<file path="src/rtl/fetch_unit.sv">
// Instruction fetch sequencer: credit-limited imem requests, 2-entry decode buffer, squash on redirect.
// Optional FETCH_PERF_EN adds saturating request/squash counters.
module fetch_unit #(
  parameter int                     IMEM_ADDR_W = 10,
  parameter logic [IMEM_ADDR_W-1:0] PC_RESET    = '0
) (
  input  logic                   clk,
  input  logic                   reset_i,
  input  logic                   en_i,
  output logic                   imem_req_v_o,
  output logic [IMEM_ADDR_W-1:0] imem_addr_o,
  input  logic                   imem_req_ready_i,
  input  logic                   imem_resp_v_i,
  input  logic [15:0]            imem_data_i,
  output logic                   instr_v_o,
  output logic [15:0]            instr_o,
  output logic [IMEM_ADDR_W-1:0] instr_pc_o,
  input  logic                   instr_yumi_i,
  input  logic                   jump_now_i,
  input  logic [IMEM_ADDR_W-1:0] jump_target_i
`ifdef FETCH_PERF_EN
  ,
  output logic [31:0]            perf_fetch_o,
  output logic [31:0]            perf_squash_o
`endif
);

  typedef enum logic {IDLE = 1'b0, FETCH = 1'b1} state_e;

  state_e                 state_q, state_d;
  logic [IMEM_ADDR_W-1:0] pc_q;
  logic [1:0]             outst_q, squash_q, cnt_q;
  logic [IMEM_ADDR_W-1:0] ifq_pc [2];
  logic                   ifq_wr, ifq_rd;
  logic [15:0]            buf_data [2];
  logic [IMEM_ADDR_W-1:0] buf_pc [2];
  logic                   buf_wr, buf_rd;
  logic                   accept, drop, push, pop;

  always_ff @(posedge clk) begin
    if (reset_i) state_q <= IDLE;
    else         state_q <= state_d;
  end

  always_comb begin
    state_d = state_q;
    case (state_q)
      IDLE:    if (en_i)  state_d = FETCH;
      FETCH:   if (!en_i) state_d = IDLE;
      default: state_d = IDLE;
    endcase
  end

  // Squashed-but-outstanding requests still hold credit until their response returns.
  always_comb begin
    imem_req_v_o = (state_q == FETCH) && en_i && !jump_now_i &&
                   (({1'b0, outst_q} + {1'b0, cnt_q}) < 3'd2);
  end

  assign imem_addr_o = pc_q;
  assign instr_v_o   = (cnt_q != 2'd0);
  assign instr_o     = instr_v_o ? buf_data[buf_rd] : '0;
  assign instr_pc_o  = instr_v_o ? buf_pc[buf_rd]   : '0;

  assign accept = imem_req_v_o & imem_req_ready_i;
  assign drop   = imem_resp_v_i & ((squash_q != 2'd0) | jump_now_i);
  assign push   = imem_resp_v_i & ~drop;
  assign pop    = instr_yumi_i & instr_v_o & ~jump_now_i;

  always_ff @(posedge clk) begin
    if (reset_i) begin
      pc_q     <= PC_RESET;
      outst_q  <= '0;
      squash_q <= '0;
      cnt_q    <= '0;
      ifq_wr   <= 1'b0;
      ifq_rd   <= 1'b0;
      buf_wr   <= 1'b0;
      buf_rd   <= 1'b0;
    end else begin
      outst_q <= outst_q + 2'(accept) - 2'(imem_resp_v_i);
      ifq_wr  <= ifq_wr ^ accept;
      ifq_rd  <= ifq_rd ^ imem_resp_v_i;
      if (jump_now_i) begin
        // A same-cycle response retires against the old outstanding count.
        pc_q     <= jump_target_i;
        squash_q <= outst_q - 2'(imem_resp_v_i);
        cnt_q    <= '0;
        buf_wr   <= 1'b0;
        buf_rd   <= 1'b0;
      end else begin
        if (accept) pc_q <= pc_q + 1'b1;
        if (imem_resp_v_i && squash_q != 2'd0) squash_q <= squash_q - 2'd1;
        cnt_q  <= cnt_q + 2'(push) - 2'(pop);
        buf_wr <= buf_wr ^ push;
        buf_rd <= buf_rd ^ pop;
      end
    end
  end

  always_ff @(posedge clk) begin
    if (accept) ifq_pc[ifq_wr] <= pc_q;
    if (push) begin
      buf_data[buf_wr] <= imem_data_i;
      buf_pc[buf_wr]   <= ifq_pc[ifq_rd];
    end
  end

`ifdef FETCH_PERF_EN
  logic [1:0]  sq_inc;
  logic [32:0] fetch_sum, squash_sum;

  always_comb begin
    sq_inc     = 2'(drop) + (jump_now_i ? cnt_q : 2'd0);
    fetch_sum  = {1'b0, perf_fetch_o}  + 33'(accept);
    squash_sum = {1'b0, perf_squash_o} + 33'(sq_inc);
  end

  always_ff @(posedge clk) begin
    if (reset_i) begin
      perf_fetch_o  <= '0;
      perf_squash_o <= '0;
    end else begin
      perf_fetch_o  <= fetch_sum[32]  ? '1 : fetch_sum[31:0];
      perf_squash_o <= squash_sum[32] ? '1 : squash_sum[31:0];
    end
  end
`endif

endmodule

</file>
<file path="config.mk">
export PLATFORM = asap7
export DESIGN_NAME = fetch_unit
export DESIGN_NICKNAME = d
export VERILOG_FILES = /design/src/rtl/fetch_unit.sv
export SDC_FILE = /design/constraint.sdc
export NUM_CORES = 1
export LEC_CHECK = 0
export BUFFER_PORTS_ARGS = -buffer_cell BUFx4_ASAP7_75t_R
export CAP_MARGIN = 20
export CORE_MARGIN = 1
export CORE_UTILIZATION = 52
export CORNER = TC
export CTS_CLUSTER_DIAMETER = 40
export CTS_CLUSTER_SIZE = 25
export DETAILED_ROUTE_END_ITERATION = 8
export GPL_TIMING_DRIVEN = 0
export PLACE_DENSITY = 0.78
export SKIP_CTS_REPAIR_TIMING = 1
export SLEW_MARGIN = 0
export SYNTH_ARGS = -nofsm -noshare
export SYNTH_HDL_FRONTEND = slang
export SYNTH_SLANG_ARGS = --single-unit
</file>
<file path="constraint.sdc">
# times in ps, capacitances in fF
create_clock -name clk -period 285 [get_ports clk]
set_clock_uncertainty 10 [all_clocks]
set_input_delay 57 -clock clk [delete_from_list [all_inputs] [get_ports clk]]
set_output_delay 57 -clock clk [all_outputs]
set_load 3 [all_outputs]
</file>
==> results of run 1 <==
==> path summary, 6_finish.rpt <==
| kind | slack [ps] | startpoint | cells after the start | end |
|---|---|---|---|---|
| setup / recovery | -37 | cnt_q[0] | 4 | instr_o[6] |
| hold / removal | 8 | imem_data_i[8] | 2 | buf_data[0][8] |
| setup reg to reg | -20 | cnt_q[0] | 8 | imem_addr_o[5] |
| hold reg to reg | 56 | ifq_pc[0][5] | 2 | ifq_pc[0][5] |
==> power by group <==
part           switching, mW  leakage, nW  internal, mW
Clock                  0.128         2.58         0.127
Sequential            0.0715         21.2         0.524
Combinational          0.114         61.4         0.170
Total                  0.314         85.2         0.821
==> area by class of cell <==
cell class,count,area [um^2]
Buffer,33,3.81
Tap cell,80,2.33
Timing Repair Buffer,89,10.7
Clock buffer,15,1.92
Inverter,55,2.48
Sequential cell,93,27.1
Multi-Input combinational cell,316,32.4
Clock inverter,1,0.0729
Fill cell,624,37.5
==> per-layer routing <==
metal | vias up | GRT usage [%] | share of wire (%)
M7 | - | 0 | 0
M6 | 0 | 0 | 0
M3 | 245 | 17.3 | 50
M5 | 0 | 2.68 | 2.9
M2 | 2393 | 20.2 | 39
M1 | 1848 | - | -
M4 | 45 | 2.90 | 8.8
==> state kept, by name (all words and copies together), names as in the netlist, 2 cells and up <==
| register | flops |
|---|---|
| buf_data | 32 |
| cnt_q | 2 |
| imem_addr_o | 10 |
| ifq_pc | 20 |
| outst_q | 2 |
| squash_q | 2 |
| buf_pc | 20 |
==> Yosys cell counts <==
| cell | count | area (um^2) |
|---|---|---|
| AO32x1_ASAP7_75t_R | 6 | 0.700 |
| AND4x1_ASAP7_75t_R | 3 | 0.306 |
| OAI21x1_ASAP7_75t_R | 2 | 0.233 |
| DFFHQNx1_ASAP7_75t_R | 93 | 27.1 |
| OR3x1_ASAP7_75t_R | 3 | 0.262 |
| NOR2x2_ASAP7_75t_R | 1 | 0.146 |
| AND5x2_ASAP7_75t_R | 2 | 0.583 |
| AND2x2_ASAP7_75t_R | 12 | 1.05 |
| BUFx3_ASAP7_75t_R | 7 | 0.612 |
| AO21x1_ASAP7_75t_R | 66 | 5.77 |
| OA21x2_ASAP7_75t_R | 50 | 5.10 |
| INVx1_ASAP7_75t_R | 54 | 2.36 |
| BUFx2_ASAP7_75t_R | 20 | 1.46 |
| NAND2x1_ASAP7_75t_R | 54 | 4.72 |
| OR4x1_ASAP7_75t_R | 5 | 0.510 |
| AOI211x1_ASAP7_75t_R | 1 | 0.175 |
| OA211x2_ASAP7_75t_R | 30 | 3.50 |
| AND3x1_ASAP7_75t_R | 5 | 0.437 |
| INVx5_ASAP7_75t_R | 1 | 0.102 |
| NOR2x1_ASAP7_75t_R | 57 | 4.99 |
| BUFx6f_ASAP7_75t_R | 6 | 0.875 |
| AND5x1_ASAP7_75t_R | 2 | 0.233 |
| OR2x2_ASAP7_75t_R | 4 | 0.350 |
| XNOR2x2_ASAP7_75t_R | 6 | 0.962 |
| NAND3x1_ASAP7_75t_R | 1 | 0.160 |
| XOR2x2_ASAP7_75t_R | 1 | 0.160 |
| AOI21x1_ASAP7_75t_R | 3 | 0.350 |
| OR3x2_ASAP7_75t_R | 1 | 0.102 |
==> cell families (layout without fill, tap and decap cells) <==
group / Yosys count / count (layout)
AOI/OAI and AO/OA: 158 / 158
and+or+nand+nor: 150 / 151
DFF: 93 / 93
buffers and inverters: 88 / 193
xor gates and xnor gates: 7 / 7
==> worst reg2reg max path, delay by kind of cell (launching register included) <==
kind,cells,stage delay [ps]
AO/OA/AOI/OAI,2,45
buffers and inverters,3,71
flip-flops,1,72
AND/OR/NAND/NOR,3,95
==> stage by stage <==
stage	power, mW	cell area [um^2]	util (%)	instances
6_report	1.13	80.8	68.3	682
5_1_grt	1.17	80.8	68.3	682
4_1_cts	1.11	74.6	63.0	660
3_5_place_dp	0.871	72.6	61.3	644
3_3_place_gp	0.867	72.6	61.3	644
2_1_floorplan	0.825	63.3	-	496
==> results.txt, run 1 <==
----------------------------------------------------
[Route]
  DRC violations left ... 0
  M3 routed wirelength ... 619 um
  Final wirelength ... 1.25 mm
  DR iter-0 viols ... 101
  M4 routed wirelength ... 110 um
  Ratio of routed vias to standard cells ... 6.64
  Residual antenna-violating net count after detailed routing ... 0
  Detail-routed net length per standard cell ... 1.83 um
  M2 layer wirelength in the final routing ... 483 um
  Pre-Repair DR Iteration Count ... 3
  Via count ... 4531

[Synth]
  Synthesized Nets ... 529
  Combinational family with the most area after synthesis ... compound AO/OA/AOI/OAI gates
  Share of synthesized area occupied by flip-flops and latches ... 42.8%
  Distinct cell type count after synthesis ... 28
  Post-synthesis share of cell area spent on and, or, nand and nor gates ... 21.9%
  Complex-gate fraction of the synthesized area ... 25.0%
  Avg Synthesized Cell Area ... 0.128 um^2
  Synth Cell Area ... 63.3 um^2
  Number of warnings reported in the yosys synthesis log ... 1
  Flip-flop and latch count after synthesis ... 93
  Post-synthesis adder-cell area fraction ... 0%
  Cell count after synthesis ... 496
  XOR/XNOR Fraction of Synth Area ... 1.77%

[Layout]
  Fraction of layout instances using a drive strength above 1 ... 44.9%
  Commonest cells after routing, fill and taps aside ... DFFHQNx1_ASAP7_75t_R, AO21x1_ASAP7_75t_R, NOR2x1_ASAP7_75t_R, INVx1_ASAP7_75t_R
  Net count, final ... 630
  Commonest non-fill, non-tap cell in the layout ... DFFHQNx1_ASAP7_75t_R
  Area grow syn2layout ... 27.6%
  Antenna diode instance count ... 0

[Run]
  Number of max-cap violations ... 0

[Global route]
  Via count of the first global-routing pass ... 4144
  GR Overflow Total ... 0
  Overall Global Routing Usage ... 8.80%
  First-pass GRT wire length ... 1.92 mm
  Maximum number of pins on one net before global-route repair ... 15

[STA]
  Worst max-slew margin expressed relative to the limit ... 79.7%
  Maximum clock frequency ... 3100 MHz
  Final worst-path setup slack ... -37.1 ps
  Slew at the pin with the worst max-slew slack ... 65.0 ps
  Fin crit share ... 113%
  Pins over their slew limit ... 0
  Time the final worst path needs with I/O delays and setup ... 322 ps
  RSZ-0062 raised after global routing ... yes
  Final Hold Fails ... 0
  Fin Hold WS ... 8.12 ps
  Post-route setup TNS ... -1245 ps
  Final setup fails ... 58

[Floorplan]
  Overall die width ... 13.0 um
  DIE HEIGHT ... 13.0 um
  Core region area ... 118 um^2
  Floorplan die area ... 170 um^2
  Initial core utilization ... 53.5%
  IO Pins ... 71
  Standard-cell row count ... 40

[Placed design]
  Number of I/O port buffers ... 68
  GP Congestion ... 0.506
  Worst setup slack after placement ... -6.98 ps
  HPWL after detailed placement ... 843 um

[Run status]
  Failing checks ... setup timing
  Result of the run ... finished, violations left

[Power and ir drop]
  Static Leakage ... 85.2 nW
  Worst voltage drop across the vdd grid ... 8.59 mV
  Pwr/cell area ... 14000 nW/um^2

[Clock network]
  Buffers from clock root to sink, at most ... 2
  Clock latency on the worst-skew pair ... 65 ps
  Root Buffer Master ... BUFx4_ASAP7_75t_R
  Clock sink count ... 93
  Total CTS buffers ... 9
  TritonCTS clock tree ... done
  H-tree level count ... 3
  Clock slew at the register clock pins of the worst setup and hold paths ... 27 ps

[Critical path]
  Endpoint required time on the critical path ... 218 ps
  Worst-path maximum fanout ... 10
  Crit path max-delay family ... flip-flops
  Arr. time, crit path ... 255 ps
  Slowest library cell on the worst path ... DFFHQNx2_ASAP7_75t_R
  Kind of start point of the critical path ... flop
  Cell breakdown of the critical path ... NAND2x2 -> BUFx3 -> OA211x2 -> BUFx6f
  Critical path class ... reg -> out
  Buffering stage count on the worst path with inverters included ... 2
  Worst setup EP type ... output port
  Biggest cell delay along the critical path ... 72 ps

[Hold path]
  Worst hold-check path type ... in -> reg

----------------------------------------------------
(Power assumes the default switching activity.)
==> run 2: changes to the inputs <==
--- a/config.mk
+++ b/config.mk
@@ -15,6 +15,7 @@
 export DETAILED_ROUTE_END_ITERATION = 8
 export GPL_TIMING_DRIVEN = 0
 export PLACE_DENSITY = 0.78
+export SETUP_SLACK_MARGIN = 15.0
 export SKIP_CTS_REPAIR_TIMING = 1
 export SLEW_MARGIN = 0
 export SYNTH_ARGS = -nofsm -noshare
==> constraint.sdc (replaced) <==
# times in ps, capacitances in fF
create_clock -name clk -period 285 [get_ports clk]
set_clock_uncertainty 10 [all_clocks]
set_input_delay 57 -clock clk [delete_from_list [all_inputs] [get_ports clk]]
set_output_delay 57 -clock clk [all_outputs]
set_load 10 [all_outputs]
==> results.txt, run 2 (synthesis gave the netlist of run 1 again) <==
----------------------------------------------------
[Run status]
  Result of the run ... finished, violations left
  Failing checks ... setup timing

[Layout]
  Antenna diode instance count ... 0
  Most flop-heavy register ... buf_data
  Final cell area excluding filler cells ... 80.9 um^2
  Total area of multi-input combinational cells ... 32.4 um^2
  Area grow syn2layout ... 27.8%
  Reg area ... 27.1 um^2
  Net count, final ... 634
  Fraction of layout instances using a drive strength above 1 ... 45.5%
  Commonest cells after routing, fill and taps aside ... DFFHQNx1_ASAP7_75t_R, AO21x1_ASAP7_75t_R, NOR2x1_ASAP7_75t_R, OA21x2_ASAP7_75t_R, BUFx6f_ASAP7_75t_R
  Commonest non-fill, non-tap cell in the layout ... DFFHQNx1_ASAP7_75t_R
  Biggest regs ... buf_data x32, buf_pc x20, ifq_pc x20
  Fill cell instance count of the final layout ... 609
  Number of flip-flops under the largest register name ... 32

[Critical path]
  Arr. time, crit path ... 261 ps
  Buffering stage count on the worst path with inverters included ... 3
  Kind of start point of the critical path ... flop
  Critical path class ... reg -> out
  Worst-path maximum fanout ... 10
  Endpoint required time on the critical path ... 218 ps
  Crit path max-delay family ... buffers and inverters
  Cell breakdown of the critical path ... BUFx6f -> BUFx6f -> NAND2x1 -> OA211x2 -> BUFx6f
  Biggest cell delay along the critical path ... 66 ps
  Worst setup EP type ... output port
  Crit path top cell by count ... BUFx6f_ASAP7_75t_R
  Slowest library cell on the worst path ... DFFHQNx1_ASAP7_75t_R

[STA]
  Final Hold Fails ... 0
  Time the final worst path needs with I/O delays and setup ... 328 ps
  Worst max-slew margin expressed relative to the limit ... 80.1%
  Slew at the pin with the worst max-slew slack ... 63.6 ps
  Post-route setup TNS ... -1639 ps
  Final worst-path setup slack ... -43.2 ps
  Fin crit share ... 115%
  Fin Hold WS ... 7.58 ps
  RSZ-0062 raised after global routing ... yes
  Final setup fails ... 61
  Maximum clock frequency ... 3050 MHz
  Pins over their slew limit ... 0

[Power and ir drop]
  Static Leakage ... 85.3 nW
  Proportion of power drawn by the clock network ... 20.6%
  Final Total Pwr ... 1.13 mW
  Switch Pwr ... 0.333 mW
  Pwr/cell area ... 14000 nW/um^2
  Seq pwr share ... 52.4%
  Worst voltage drop across the vdd grid ... 7.91 mV
  Design internal power ... 0.802 mW
  Sw Share ... 29.3%
  Part of the total power dissipated in combinational logic ... 27.0%

[Clock network]
  TritonCTS clock tree ... done
  Buffers from clock root to sink, at most ... 2
  Root Buffer Master ... BUFx4_ASAP7_75t_R
  Total CTS buffers ... 9
  Clock slew at the register clock pins of the worst setup and hold paths ... 27 ps
  Clock latency on the worst-skew pair ... 65 ps
  H-tree level count ... 3
  Clock sink count ... 93

[Placed design]
  Cell area reported after detailed placement ... 72.7 um^2
  GP Congestion ... 0.505
  HPWL after detailed placement ... 863 um
  Number of I/O port buffers ... 68

[Route]
  Ratio of routed vias to standard cells ... 6.64
  Pre-Repair DR Iteration Count ... 4
  Detail-routed net length per standard cell ... 1.87 um
  DRC violations left ... 0
  Residual antenna-violating net count after detailed routing ... 0
  Via count ... 4558
  DR iter-0 viols ... 96
  Final wirelength ... 1.28 mm

[Floorplan]
  DIE HEIGHT ... 13.0 um
  Core region area ... 118 um^2
  Overall die width ... 13.0 um
  Floorplan die area ... 170 um^2
  Initial core utilization ... 53.5%
  IO Pins ... 71
  Standard-cell row count ... 40

[Global route]
  First-pass GRT wire length ... 1.95 mm
  GR Overflow Total ... 0
  Maximum number of pins on one net before global-route repair ... 15
  Overall Global Routing Usage ... 8.93%
  Via count of the first global-routing pass ... 4240

[Hold path]
  Worst hold-check path type ... in -> reg

[Run]
  Number of max-cap violations ... 0

----------------------------------------------------
==> run 2: power groups by stage <==
stage / registers [mW] / clock network (mW) / logic [mW]
after global placement: 0.604 / 0 / 0.281
after detailed placement: 0.606 / 0 / 0.285
after CTS: 0.590 / 0.234 / 0.286
after floorplan: 0.600 / 0 / 0.243
final: 0.594 / 0.234 / 0.306
after global routing: 0.600 / 0.246 / 0.321
==> run 2: metrics by stage <==
stage | std cells | setup WS (ps) | util, %
2_1_floorplan | 496 | 13.1 | -
3_3_place_gp | 644 | -16.2 | 61.4
3_5_place_dp | 644 | -16.7 | 61.4
4_1_cts | 660 | -92.8 | 62.9
5_1_grt | 686 | -52.4 | 68.4
6_report | 686 | -43.2 | 68.4
==> run 2: routing by layer <==
layer,up-vias,wire (um),track usage (%)
M3,257,647,17.8
M2,2392,475,20.2
M6,0,0,0
M5,0,37,2.85
M4,53,124,2.86
M1,1856,-,-
M7,-,0,0
==> run 2: worst register-to-register path, stage delays in order, from the launching register on <==
cell	delay, ps
DFFHQNx2_ASAP7_75t_R	69
BUFx3_ASAP7_75t_R	25
BUFx6f_ASAP7_75t_R	16
OA211x2_ASAP7_75t_R	28
AND5x2_ASAP7_75t_R	50
BUFx3_ASAP7_75t_R	28
NAND2x2_ASAP7_75t_R	13
BUFx6f_ASAP7_75t_R	27
NAND2x2_ASAP7_75t_R	15
OA21x2_ASAP7_75t_R	23
==> run 2: layout make-up <==
| class | instances | area share [%] |
|---|---|---|
| buffer | 33 | 4.48 |
| clock buffer | 14 | 2.02 |
| clock inverter | 2 | 0.180 |
| inverter | 55 | 3.19 |
| multi-input combinational | 316 | 40.0 |
| sequential | 93 | 33.5 |
| tap | 80 | 2.88 |
| timing repair buffer | 93 | 13.7 |
==> run 2: final timing paths <==
check / slack [ps] / endpoint / cells past startpoint / from
worst max-delay path: -43 / instr_pc_o[2] / 5 / buf_rd
worst min-delay path: 8 / buf_data[1][8] / 2 / imem_data_i[8]
worst max register to register: -30 / ifq_pc[0][3] / 9 / cnt_q[0]
worst min register to register: 57 / ifq_pc[0][5] / 2 / ifq_pc[0][5]
